## config.mk

```make
export PLATFORM = asap7
export DESIGN_NAME = address_sequencer
export DESIGN_NICKNAME = d
export VERILOG_FILES = /design/src/rtl/address_pkg.sv /design/src/rtl/address_sequencer.sv
export SDC_FILE = /design/constraint.sdc
export NUM_CORES = 1
export LEC_CHECK = 0
export BUFFER_PORTS_ARGS = -buffer_cell BUFx2_ASAP7_75t_R
export CORE_ASPECT_RATIO = 2
export CORE_MARGIN = 2
export CORE_UTILIZATION = 47
export CORNER = WC
export DETAILED_ROUTE_END_ITERATION = 7
export GPL_TIMING_DRIVEN = 0
export PLACE_DENSITY = 0.81
export SLEW_MARGIN = 10
export SYNTH_ARGS = -nofsm -noshare
export SYNTH_HDL_FRONTEND = slang
export SYNTH_SLANG_ARGS = --single-unit
export TNS_END_PERCENT = 10
```

## constraint.sdc

```tcl
# times in ps, capacitances in fF
create_clock -name clk -period 350 [get_ports clk]
set_clock_uncertainty 10 [all_clocks]
set_input_delay 52.5 -clock clk [delete_from_list [all_inputs] [get_ports clk]]
set_output_delay 52.5 -clock clk [all_outputs]
set_load 2 [all_outputs]
```

## src/rtl/address_pkg.sv

```systemverilog
// Shared codes for the 6502 operand-address path: select codes (address_mux), mode codes (decoder), sequencer states.
// Latency: n/a (definitions only).
// Backpressure: n/a.
package address_pkg;

  // address_mux select codes
  localparam logic [2:0] ADDR_SEL_PC   = 3'b000;  // PC
  localparam logic [2:0] ADDR_SEL_ZP   = 3'b001;  // {00, dirl}
  localparam logic [2:0] ADDR_SEL_ABS  = 3'b010;  // {dirh, dirl}
  localparam logic [2:0] ADDR_SEL_IND  = 3'b011;  // {00, indirl}
  localparam logic [2:0] ADDR_SEL_IND1 = 3'b100;  // {00, indirl+1}, wraps inside page 00

  // decoder addressing-mode codes
  localparam logic [1:0] MODE_IMM = 2'b00;
  localparam logic [1:0] MODE_ZP  = 2'b01;
  localparam logic [1:0] MODE_ABS = 2'b10;
  localparam logic [1:0] MODE_IND = 2'b11;

  typedef enum logic [2:0] {
    ST_IDLE     = 3'd0,
    ST_FETCH_LO = 3'd1,
    ST_FETCH_HI = 3'd2,
    ST_PTR_LO   = 3'd3,
    ST_PTR_HI   = 3'd4,
    ST_DONE     = 3'd5
  } seq_state_t;

endpackage

```

## src/rtl/address_sequencer.sv

```systemverilog
// Addressing-mode sequencer: fetches operand/pointer bytes and steers address_mux for one operand request.
// Latency: start edge to done cycle IMM 1, ZP 2, ABS 3, IND 4 cycles, plus one per rdy=0 cycle.
// Backpressure: rdy=0 freezes state and byte registers and suppresses pc_inc; start is only taken in IDLE/DONE.
// Ports: clk, reset_n (async low); rdy, start, mode[1:0], data_in[7:0] in;
//        address_select[2:0], dirl, dirh, indirl, indirh[7:0], pc_inc, busy, done out.
module address_sequencer
  import address_pkg::*;
#(
  parameter bit IMM_PC_INC = 1'b1
) (
  input  logic       clk,
  input  logic       reset_n,
  input  logic       rdy,
  input  logic       start,
  input  logic [1:0] mode,
  input  logic [7:0] data_in,
  output logic [2:0] address_select,
  output logic [7:0] dirl,
  output logic [7:0] dirh,
  output logic [7:0] indirl,
  output logic [7:0] indirh,
  output logic       pc_inc,
  output logic       busy,
  output logic       done
);

  seq_state_t state;
  logic [1:0] mode_q;
  logic       pc_step;

  // Zero-page pointers never carry into a high byte; the port exists only for address_mux.
  assign indirh = 8'h00;

  always_ff @(posedge clk or negedge reset_n) begin
    if (!reset_n) begin
      state  <= ST_IDLE;
      mode_q <= MODE_IMM;
      dirl   <= 8'h00;
      dirh   <= 8'h00;
      indirl <= 8'h00;
    end else if (rdy) begin
      case (state)
        ST_IDLE, ST_DONE: begin
          // DONE accepts a new request directly so back-to-back operands keep busy high.
          if (start) begin
            mode_q <= mode;
            state  <= (mode == MODE_IMM) ? ST_DONE : ST_FETCH_LO;
          end else begin
            state  <= ST_IDLE;
          end
        end
        ST_FETCH_LO: begin
          if (mode_q == MODE_IND) begin
            indirl <= data_in;
            state  <= ST_PTR_LO;
          end else begin
            dirl  <= data_in;
            state <= (mode_q == MODE_ZP) ? ST_DONE : ST_FETCH_HI;
          end
        end
        ST_FETCH_HI: begin
          dirh  <= data_in;
          state <= ST_DONE;
        end
        ST_PTR_LO: begin
          dirl  <= data_in;
          state <= ST_PTR_HI;
        end
        ST_PTR_HI: begin
          dirh  <= data_in;
          state <= ST_DONE;
        end
        default: state <= ST_IDLE;
      endcase
    end
  end

  // Moore decode of the state register; only pc_inc looks at rdy so PC never moves on a stalled cycle.
  always_comb begin
    address_select = ADDR_SEL_PC;
    pc_step        = 1'b0;
    busy           = 1'b1;
    done           = 1'b0;
    case (state)
      ST_IDLE:     busy = 1'b0;
      ST_FETCH_LO: pc_step = 1'b1;
      ST_FETCH_HI: pc_step = 1'b1;
      ST_PTR_LO:   address_select = ADDR_SEL_IND;
      ST_PTR_HI:   address_select = ADDR_SEL_IND1;
      ST_DONE: begin
        done = 1'b1;
        case (mode_q)
          MODE_IMM: begin
            address_select = ADDR_SEL_PC;
            pc_step        = IMM_PC_INC;
          end
          MODE_ZP: address_select = ADDR_SEL_ZP;
          default: address_select = ADDR_SEL_ABS;
        endcase
      end
      default: busy = 1'b0;
    endcase
  end

  assign pc_inc = pc_step & rdy;

endmodule

```

## Word-level counts from Yosys, hierarchy flattened

Cells that the tools add are included.

| storage, ports and cells | value |
|---|---|
| logic and storage cells | 39 |
| flip-flop bits (word level) | 29 |
| bits of input ports | 14 |
| output and inout port bits | 38 |

| cells by class | value |
|---|---|
| bitwise gates (word level) | 1 |
| equal/unequal tests | 8 |
| reductions and logical operators | 12 |
| muxes and demuxes | 13 |

Operators by type and width:

| operator | count |
|---|---|
| $pmux W8 S2 | 1 |
| $mux W3 | 4 |
| $pmux W3 S4 | 1 |
| $pmux W3 S3 | 1 |
| $reduce_and A3 Y1 | 3 |
| $mux W8 | 1 |
| $eq A3 B2 Y1 const B | 2 |
| $eq A3 B3 Y1 const B | 2 |
| $reduce_or A2 Y1 | 3 |
| $reduce_or A5 Y1 | 1 |
| $logic_not A2 Y1 | 2 |
| $pmux W2 S2 | 1 |
| $eq A3 B1 Y1 const B | 1 |
| $logic_not A3 Y1 | 1 |
| $mux W1 | 3 |
| $eq A2 B1 Y1 const B | 1 |
| $eq A2 B2 Y1 const B | 1 |
| $ne A2 B2 Y1 const B | 1 |
| $pmux W1 S2 | 1 |
| $reduce_and A2 Y1 | 1 |
| $reduce_bool A2 Y1 | 1 |
| $and A1 B1 Y1 | 1 |

## Logic depth before layout (Yosys ltp)

Gate-level depths: netlist of the first run.

| logic depth | value |
|---|---|
| depth after elaboration | 4 |
| mapped depth | 7 |
| depth with buffers taken out | 4 |

## Worst setup path after synthesis of the first run

OpenSTA, ideal clock, no wires.

| timing path | value |
|---|---|
| path kind | register -> register |
| start point | register mode_q[0] |
| end point | register indirl[5] |
| setup slack | -40.7 ps |
| period minus slack after synthesis | 390.7 ps |
| path buffers | 3 |
| required time | 306.0 ps |
| data arrival time | 346.7 ps |
| cell stages (with the launch flop) | 8 |
| setup time | 34.0 ps |
| cell sequence | DFFASRHQNx1 > BUFx6f > OR2x2 > OR5x1 > BUFx6f > BUFx12f > NAND2x1 > OA21x2 |

| between the ends | value |
|---|---|
| cells in the longest elaborated chain, start to end | 2 |

Ends and longest elaborated chain:

| element | line | RTL |
|---|---|---|
| from (decl) | address_sequencer.sv:28 | `logic [1:0] mode_q;` |
| from (signal assigned) | address_sequencer.sv:46 | `mode_q <= mode;` |
| $eq A2 B2 Y1 | address_sequencer.sv:53 | `if (mode_q == MODE_IND) begin` |
| $reduce_and A3 Y1 (no line) | n/a |  |
| to (signal assigned) | address_sequencer.sv:54 | `indirl <= data_in;` |
| to (decl) | address_sequencer.sv:20 | `output logic [7:0] indirl,` |

Every way passes these cells.
A chain may end at the register's enable or synchronous reset.

## Worst setup path in the final report of the first run

| timing path | value |
|---|---|
| start point | register state[0] |
| end point | output pc_inc |

| between the ends | value |
|---|---|
| cells in the longest elaborated chain, start to end | 4 |
| elaborated cells between the ends (all ways) | 6 |
| classes of those cells | 3 x eq/ne; 1 x mux; 1 x bitwise; 1 x reduce/logical |

Ends and longest elaborated chain:

| element | line | RTL |
|---|---|---|
| from (decl) | address_sequencer.sv:27 | `seq_state_t state;` |
| from (signal assigned) | address_sequencer.sv:47 | `state <= (mode == MODE_IMM) ? ST_DONE : ST_FETCH_LO;` |
| from (signal assigned) | address_sequencer.sv:58 | `state <= (mode_q == MODE_ZP) ? ST_DONE : ST_FETCH_HI;` |
| $eq A3 B2 Y1 / $eq A3 B1 Y1 (equally long branches) | address_sequencer.sv:84 | `case (state)` |
| $reduce_or A2 Y1 (no line) | n/a |  |
| $pmux W1 S2 * | address_sequencer.sv:84 |  |
| $and A1 B1 Y1 * | address_sequencer.sv:105 | `assign pc_inc = pc_step & rdy;` |
| to (decl) | address_sequencer.sv:22 | `output logic pc_inc,` |

Every way passes the cells marked *; elsewhere a longest branch is shown, timed or not.

==> metrics.yaml, run 1 <==
outcome:
  status: "finished with violations"
  violations: "setup timing"
cells_and_area:
  syn_to_final_growth_pct: 41.6
  n_antenna_cell: 0
  drive_above_1_share: 0.423
  final_nets: 286
timing:
  drv_slew: 0
  tightest_slew_ps: 185
  rsz0062_at_grt: "true"
  finalSetupViolations: 34
  hold_viol_final: 0
  fmax_ghz: 2.39
  slew_headroom: 0.423
  period_needed_ps: 418
  timing.final.ws_setup_ps: -67.8
  period_share: 1.19
  final.setup.tns_ps: -1114
detailed_routing:
  drt_wl_total_um: 497
  first_pass_iters: 4
  vias: 1717
  ant_nets: 0
  wl_per_cell_um: 1.44
  vias_per_cell: 4.99
  route.detailed.drc: 0
  dr.first_iter.drc_count: 54
global_routing:
  grt_use_m2: 0.0912
  grt_pass1_vias: 1670
  grt_usage: 0.0485
  grt.overflow.total: 0
  m4_usage: 0.0280
  grt_pass1_wl_um: 779
  grt-busiest-layer: "M3"
  m3_usage: 0.0981
  grt_max_degree: 30
die:
  die_w_um: 8.96
  start_util: 0.490
  core_um2: 47.2
  num_rows: 36
  die-area_um2: 125
  ioPinCount: 52
  die_h_um: 13.9
critical_path:
  crit_family: "flip-flops"
  worstPathMaxFanout: 3
  required_ps: 288
  slowest_delay_ps: 117
  crit_top_cell: "BUFx6f"
  cp_cell_sequence: "BUFx6f -> XOR2x2 -> AO21x1 -> AND2x2 -> BUFx6f"
  path_class: "reg -> out"
  start_kind: "flop"
  crit_buf_inv: 2
  crit_arrival_ps: 355
  cp-end-kind: "primary output"
  slowest_stage: "DFFASRHQNx1"
clock_network:
  cts.clk_slew.worst_paths_ps: 39
  cts_buffers: 5
  clk_path_buf_depth: 2
  cts_tree: "built"
  cts_sinks: 29
  clk_latency_ps: 72
  htreeDepth: 2
  root_buffer: "BUFx2"
pwr:
  internal_power_w: 0.000318
  irDropWorstVdd_mv: 5.85
  power.switching_w: 0.000190
  power_frac_seq: 0.319
  combPwrFrac: 0.594
  p_sw_frac: 0.374
  powerDensity_nw_per_um2: 15500
  clock_power_share: 0.087
  p_leak_nw: 333
placed_design:
  place_ws_ps: -40.5
  port_buffers: 43
  place_hpwl_um: 385
  gp_congestion: 0.507
hold_path:
  hold_path.class: "in -> async"
job:
  maxCapViolations: 0
logic_synthesis:
  ys_warn_count: 1
  synth_top_area_share: 0.475
  yosys-top-cells-count: "INVx1 (31), DFFASRHQNx1 (29), AO21x1 (20), BUFx2 (13), NOR2x1 (12)"
  synthTopCellsByArea: "DFFASRHQNx1 (47%), AO21x1 (7.6%), INVx1 (5.9%)"
  yosys.cell_count.top_type: "INVx1"
  yosys.area.top_type: "DFFASRHQNx1"
  synth_cells: 170
  async_flop_share: 1.00
  yosysSeqAreaShare: 0.475
  synth.cell_area_um2: 23.2
  syn-mean-instance-area_um2: 0.136
  synthDistinctLibCells: 27
  ys.flop_type: "DFFASRHQNx1"
  ys_ff_latch: 29
[worst paths after layout]
kind                           start   endpoint  slack (ps)  cells after the start
setup / recovery            state[0]     pc_inc         -68                      5
hold / removal               reset_n    dirh[3]          20                      2
setup reg to reg            state[0]   state[2]         -55                      6
hold reg to reg            indirl[1]  indirl[1]          92                      2
max in group asynchronous    reset_n    dirl[6]         264                      2
min in group clk             mode[0]  mode_q[0]          24                      3
[cells by family after synthesis]
kind of cell,share of synthesized area
AND/OR/NAND/NOR,0.147
AO/OA/AOI/OAI,0.209
flip-flops,0.475
XOR/XNOR,0.0208
buffers and inverters,0.145
other,0.00378
[flip-flops by register name, summed over array words and instances (netlist names)]
name / flops
dirh: 8
indirl: 8
mode_q: 2
state: 3
dirl: 8
[stage by stage]
stage / utilization / cell area, µm² / std cells / total power [W] / hold slack (ps)
final: 0.694 / 32.8 / 344 / 0.000508 / 19.7
after global placement: 0.636 / 30.0 / 320 / 0.000430 / 82.0
after global routing: 0.694 / 32.8 / 344 / 0.000530 / 17.5
after CTS: 0.686 / 32.4 / 340 / 0.000508 / 0.148
after floorplan: - / 24.8 / 205 / 0.000365 / 14.3
after detailed placement: 0.636 / 30.0 / 320 / 0.000434 / 83.3
[placed cells by master, fill, tap and decap left out, types with 2 or more instances in the layout]
master	instances
BUFx12f	2
OAI21x1	2
AND2x4	2
AND3x1	4
XOR2x2	2
NOR2x1	12
AOI21x1	9
OA21x2	11
TIEHIx1	29
BUFx6f	9
BUFx3	9
OR3x1	5
AO32x1	2
INVx1	29
NAND2x2	3
DFFASRHQNx1	29
AND4x2	2
OA211x2	2
TIELOx1	8
AO21x1	20
NAND2x1	7
BUFx2	65
[metal layers]
layer  wire, µm  share of wire
M7            0              0
M6            0              0
M5           27          0.054
M4           58           0.12
M3          252           0.51
M2          158           0.32
[final cells by class]
cell class	count	area, µm²
Fill cell	272	14.4
Sequential cell	29	11.0
Inverter	32	1.52
Multi-Input combinational cell	88	9.03
Buffer	19	2.29
Timing Repair Buffer	60	4.64
Tap cell	72	2.10
Tie cell	37	1.62
Clock buffer	7	0.612
[what timing repair did]
| action | 4_1_cts | 5_1_grt |
|---|---|---|
| hold endpoints to repair | 38 | 12 |
| gates resized for setup | 24 | 3 |
| pin swaps | 11 | 0 |
| hold buffers | 7 | 4 |
| setup buffers | 6 | 0 |
| setup endpoints to repair | 34 | 35 |
[power by group through the flow]
stage | clock network [W] | registers [W] | logic [W]
6_report | 0.0000441 | 0.000162 | 0.000302
3_3_place_gp | 0 | 0.000163 | 0.000266
3_5_place_dp | 0 | 0.000164 | 0.000269
5_1_grt | 0.0000473 | 0.000165 | 0.000318
4_1_cts | 0.0000446 | 0.000163 | 0.000301
2_1_floorplan | 0 | 0.000160 | 0.000205
Power figures use the tool's default switching activity.
==> run 2: changes to the inputs <==
--- a/config.mk
+++ b/config.mk
@@ -8,11 +8,11 @@
 export BUFFER_PORTS_ARGS = -buffer_cell BUFx2_ASAP7_75t_R
 export CORE_ASPECT_RATIO = 2
 export CORE_MARGIN = 2
-export CORE_UTILIZATION = 47
+export CORE_UTILIZATION = 57
 export CORNER = WC
 export DETAILED_ROUTE_END_ITERATION = 7
 export GPL_TIMING_DRIVEN = 0
-export PLACE_DENSITY = 0.81
+export PLACE_DENSITY = 0.91
 export SLEW_MARGIN = 10
 export SYNTH_ARGS = -nofsm -noshare
 export SYNTH_HDL_FRONTEND = slang
==> constraint.sdc (replaced) <==
# times in ps, capacitances in fF
create_clock -name clk -period 485 [get_ports clk]
set_clock_uncertainty 10 [all_clocks]
set_input_delay 72.75 -clock clk [delete_from_list [all_inputs] [get_ports clk]]
set_output_delay 72.75 -clock clk [all_outputs]
set_load 2 [all_outputs]
==> metrics.yaml, run 2 (synthesis results as in run 1) <==
pwr:
  p_leak_nw: 291  # -13%
  irDropWorstVdd_mv: 4.30  # -27%
  powerDensity_nw_per_um2: 11500  # -26%
  power.total_w: 0.000354  # -30%
cells_and_area:
  n_antenna_cell: 0  # unchanged
  fin_area_um2: 30.7  # -6.4%
  n_fill_cell: 212  # -22%
  final_common_cell: "BUFx2"
  fin_util: 0.802  # +0.108
  syn_to_final_growth_pct: 32.5
  drive_above_1_share: 0.366  # -0.0570
  final_nets: 270  # -5.6%
  top_regs: "dirh (8), dirl (8), indirl (8)"
  layout_common_cells: "BUFx2 (62), INVx1 (31), DFFASRHQNx1 (29), TIEHIx1 (29), AO21x1 (20)"
clock_network:
  cts_sinks: 29  # unchanged
  clk_path_buf_depth: 2  # unchanged
  cts_hold_buf: 0  # -7
  cts_buffers: 5  # unchanged
  htreeDepth: 2  # unchanged
  cts.clk_slew.worst_paths_ps: 41  # +2 ps
  root_buffer: "BUFx2"
  cts_tree: "built"
  clk_latency_ps: 73  # about the same
critical_path:
  start_kind: "flop"
  cp-end-kind: "primary output"
  required_ps: 402  # +115 ps
  crit_arrival_ps: 387  # +31 ps
  worstPathMaxFanout: 10  # +7
  path_class: "reg -> out"
detailed_routing:
  ant_nets: 0  # unchanged
  m3WireLength_um: 247  # -2.0%
  routed-wl-m4_um: 51  # -12%
  drt_wl_total_um: 478  # -3.8%
  route.detailed.drc: 0  # unchanged
  vias: 1687  # -1.7%
  first_pass_iters: 2  # -2
  vias_per_cell: 5.26  # +5.3%
  dr.first_iter.drc_count: 45  # -17%
  routedLengthm2_um: 147  # -7.0%
  wl_per_cell_um: 1.49  # +3.1%
die:
  start_util: 0.605  # +0.115
  die_w_um: 8.51  # -5.1%
  die_h_um: 13.0  # -6.5%
  num_rows: 32  # -11%
  ioPinCount: 52  # unchanged
  core_um2: 38.3  # -19%
  die-area_um2: 111  # -11%
job:
  maxCapViolations: 0  # unchanged
placed_design:
  place_hpwl_um: 396  # +3.0%
  port_buffers: 43  # unchanged
  dpl_cell_area_um2: 29.7  # -1.2%
  gp_congestion: 0.556  # +9.6%
global_routing:
  grt_usage: 0.0540  # +0.00552
  grt.overflow.total: 0  # unchanged
  grt_max_degree: 30  # unchanged
  grt_pass1_vias: 1581  # -5.3%
  grt_pass1_wl_um: 747  # -4.1%
timing:
  tightest_slew_ps: 188  # +3.17 ps
  finalSetupViolations: 0  # -100%
  hold_viol_final: 0  # unchanged
  period_share: 0.968
  rsz0062_at_grt: "false"
  period_needed_ps: 470
  fmax_ghz: 2.13
  drv_slew: 0  # unchanged
  slew_headroom: 0.413  # -0.00990
  final.setup.tns_ps: 0  # +1114 ps
outcome:
  status: "finished, final reports clean"
hold_path:
  hold_path.class: "in -> async"
run 2: metal layers:
| metal | part of all wire | up-vias | global-route usage |
|---|---|---|---|
| M4 | 0.11 | 31 | 0.0253 |
| M2 | 0.31 | 878 | 0.0894 |
| M1 | - | 661 | - |
| M6 | 0 | 0 | 0 |
| M7 | 0 | - | 0 |
| M3 | 0.52 | 117 | 0.119 |
| M5 | 0.065 | 0 | 0.0273 |
run 2: critical path, stage by stage, from the launching register on:
cell and delay (ps):
DFFASRHQNx1 107, BUFx2 62, XOR2x2 59, AO21x1 27
AND2x2 28, BUFx2 30
run 2: where the power goes:
group	switching, W	internal (W)	total, W
Clock	0.0000186	0.0000257	0.0000443
Sequential	0.0000198	0.0000955	0.000115
Combinational	0.0000945	0.0000996	0.000194
Total	0.000133	0.000221	0.000354
run 2: metrics by stage:
stage | hold WS [ps] | setup slack, ps | instances
final | 12.9 | 15.5 | 321
after global routing | 9.89 | 1.16 | 321
after CTS | 14.3 | 5.61 | 320
after detailed placement | 93.4 | 76.8 | 312
after global placement | 91.0 | 79.8 | 312
after floorplan | 34.5 | 94.3 | 205
run 2: layout make-up:
cell class                 count  area, µm²  share of cell area
buffer                        19       1.88              0.0613
clock buffer                   8      0.919              0.0299
inverter                      32       1.47              0.0480
multi-input combinational     88       8.72               0.284
sequential                    29       11.0               0.358
tap                           64       1.87              0.0608
tie                           37       1.62              0.0528
timing repair buffer          44       3.21               0.105
run 2: final timing paths:
kind,start,end,slack [ps],cells past startpoint
worst min register to register,indirl[4],indirl[4],92,2
max in group asynchronous,reset_n,state[2],402,1
worst min-delay path,reset_n,indirl[6],13,1
min in group clk,mode[0],mode_q[0],16,2
worst max-delay path,state[0],pc_inc,15,5
worst max register to register,mode_q[1],indirl[6],69,6
run 2: repair_timing:
item	4_1_cts	5_1_grt
setup endpoints to repair	0	1
gates resized for setup	0	0
setup buffers	0	1
==> run 3: changes to the inputs <==
--- a/config.mk
+++ b/config.mk
@@ -12,6 +12,7 @@
 export CORNER = WC
 export DETAILED_ROUTE_END_ITERATION = 7
 export GPL_TIMING_DRIVEN = 0
+export HOLD_SLACK_MARGIN = 15.0
 export PLACE_DENSITY = 0.91
 export SLEW_MARGIN = 10
 export SYNTH_ARGS = -nofsm -noshare
==> metrics.yaml, run 3 (synthesis results as in run 1) <==
pwr:
  internal_power_w: 0.000221  # +0.22%
  p_leak_nw: 297  # +1.9%
  power_frac_seq: 0.325  # about the same
  clock_power_share: 0.125  # about the same
  powerDensity_nw_per_um2: 11400  # -1.3%
  p_sw_frac: 0.375  # -0.000410
  combPwrFrac: 0.550  # about the same
  power.switching_w: 0.000133  # about the same
  irDropWorstVdd_mv: 4.31  # +0.20%
detailed_routing:
  first_pass_iters: 2  # unchanged
  drt_wl_total_um: 484  # +1.3%
  routed-wl-m4_um: 53  # +3.9%
  ant_nets: 0  # unchanged
  wl_per_cell_um: 1.48  # -0.60%
  routedLengthm2_um: 147  # unchanged
  top_layer_used: "M5"
  m3WireLength_um: 253  # +2.4%
  dr.first_iter.drc_count: 41  # -8.9%
  vias_per_cell: 5.20  # -1.1%
  route.detailed.drc: 0  # unchanged
  vias: 1700  # +0.77%
cells_and_area:
  n_fill_cell: 211  # -0.47%
  layout_common_cells: "BUFx2 (68), INVx1 (31), DFFASRHQNx1 (29), TIEHIx1 (29), AO21x1 (20)"
  seqCellArea_um2: 11.0  # unchanged
  final_nets: 276  # +2.2%
  top_regs: "dirh (8), dirl (8), indirl (8)"
  syn_to_final_growth_pct: 34.4
  n_antenna_cell: 0  # unchanged
  final_common_cell: "BUFx2"
  multiInputGateArea_um2: 8.72  # unchanged
  drive_above_1_share: 0.380  # +0.0145
global_routing:
  grt_pass1_vias: 1587  # +0.38%
  grt_pass1_wl_um: 751  # +0.54%
  grt_usage: 0.0543  # +0.000323
  grt_max_degree: 30  # unchanged
  grt.overflow.total: 0  # unchanged
timing:
  drv_slew: 0  # unchanged
  period_needed_ps: 470  # -0.00160 ps
  holdWs_ps: 18.2  # +5.32 ps
  finalSetupViolations: 0  # unchanged
  tightest_slew_ps: 187  # -0.323 ps
  period_share: 0.968  # about the same
  slew_headroom: 0.414  # +0.00101
  fmax_ghz: 2.13  # unchanged
  final.setup.tns_ps: 0  # unchanged
  rsz0062_at_grt: "false"
  hold_viol_final: 0  # unchanged
job:
  maxCapViolations: 0  # unchanged
die:
  die-area_um2: 111  # unchanged
  num_rows: 32  # unchanged
  die_w_um: 8.51  # unchanged
  die_h_um: 13.0  # unchanged
  ioPinCount: 52  # unchanged
  core_um2: 38.3  # unchanged
  start_util: 0.605  # unchanged
clock_network:
  cts_tree: "built"
  root_buffer: "BUFx2"
  clk_path_buf_depth: 2  # unchanged
  clk_latency_ps: 73  # about the same
  htreeDepth: 2  # unchanged
  cts.clk_slew.worst_paths_ps: 43  # +2 ps
  cts_buffers: 5  # unchanged
  cts_sinks: 29  # unchanged
critical_path:
  worstPathMaxFanout: 10  # unchanged
  rrSetupSlack_ps: 70  # about the same
  r2r-start: "mode_q[1]"
  path_class: "reg -> out"
  required_ps: 402  # about the same
  cp_cell_sequence: "BUFx2 -> XOR2x2 -> AO21x1 -> AND2x2 -> BUFx2"
  crit_arrival_ps: 387  # about the same
  slowest_stage: "DFFASRHQNx1"
  slowest_delay_ps: 107  # about the same
  worst-r2r-cell-count: 6  # unchanged
  start_kind: "flop"
  startpoint: "state[0]"
  crit_top_cell: "BUFx2"
  worstSetupEndpoint: "pc_inc"
  reg2reg_to: "indirl[6]"
  cp-end-kind: "primary output"
placed_design:
  gp_congestion: 0.556  # unchanged
  port_buffers: 43  # unchanged
  place_hpwl_um: 396  # unchanged
outcome:
  status: "finished, final reports clean"
hold_path:
  hold_path.class: "in -> reg"
## run 3: cell types whose count changed in the layout (fill, tap and decap cells not counted)
cell,delta
BUFx2,+6
## run 3: metrics by stage
step	instances	setup slack, ps	utilization	area [µm²]	power, W
6_report	327	15.5	0.813	31.1	0.000355
3_3_place_gp	312	79.8	0.776	29.7	0.000308
5_1_grt	327	1.16	0.813	31.1	0.000370
4_1_cts	321	5.61	0.802	30.7	0.000356
2_1_floorplan	205	94.3	-	24.7	0.000262
3_5_place_dp	312	76.8	0.776	29.7	0.000312
## run 3: worst min path at each step
stage                          start   endpoint  slack [ps]  cells after the start
after global routing      data_in[5]    dirl[5]          15                      2
after CTS                    reset_n  indirl[5]          15                      1
after global placement     indirl[6]  indirl[6]          91                      2
final                     data_in[7]    dirl[7]          18                      2
after floorplan              reset_n    dirh[0]          35                      0
after detailed placement   indirl[3]  indirl[3]          93                      2
## run 3: critical path, delay by kind of cell, from the launching register on
family	cells	cell delay (ps)
buf+inv	2	92
flops	1	107
compound gates	1	27
simple gates	1	28
xor+xnor	1	59
## run 3: area by class of cell
cell class                      instances  area share
Inverter                               32      0.0473
Tie cell                               37      0.0520
Timing Repair Buffer                   50       0.117
Buffer                                 19      0.0604
Tap cell                               64      0.0600
Multi-Input combinational cell         88       0.280
Clock buffer                            8      0.0295
Sequential cell                        29       0.353
## run 3: layer usage
layer,track usage,vias to the layer above
M5,0.0273,0
M3,0.121,120
M6,0,0
M2,0.0887,876
M7,0,-
M1,-,673
M4,0.0265,31
## run 3: repair_timing
item | in CTS | in global routing
hold buffers | 1 | 5
hold endpoints to repair | 1 | 9
endpoints found under the setup margin | 0 | 1
setup buffers | 0 | 1
resized for setup | 0 | 0
## run 3: power groups by stage
stage               sequential (W)  clock (W)  combinational, W
floorplan                 0.000115          0          0.000147
global placement          0.000117          0          0.000191
detailed placement        0.000118          0          0.000194
CTS                       0.000116  0.0000446          0.000195
global route              0.000118  0.0000462          0.000206
finish                    0.000115  0.0000442          0.000195
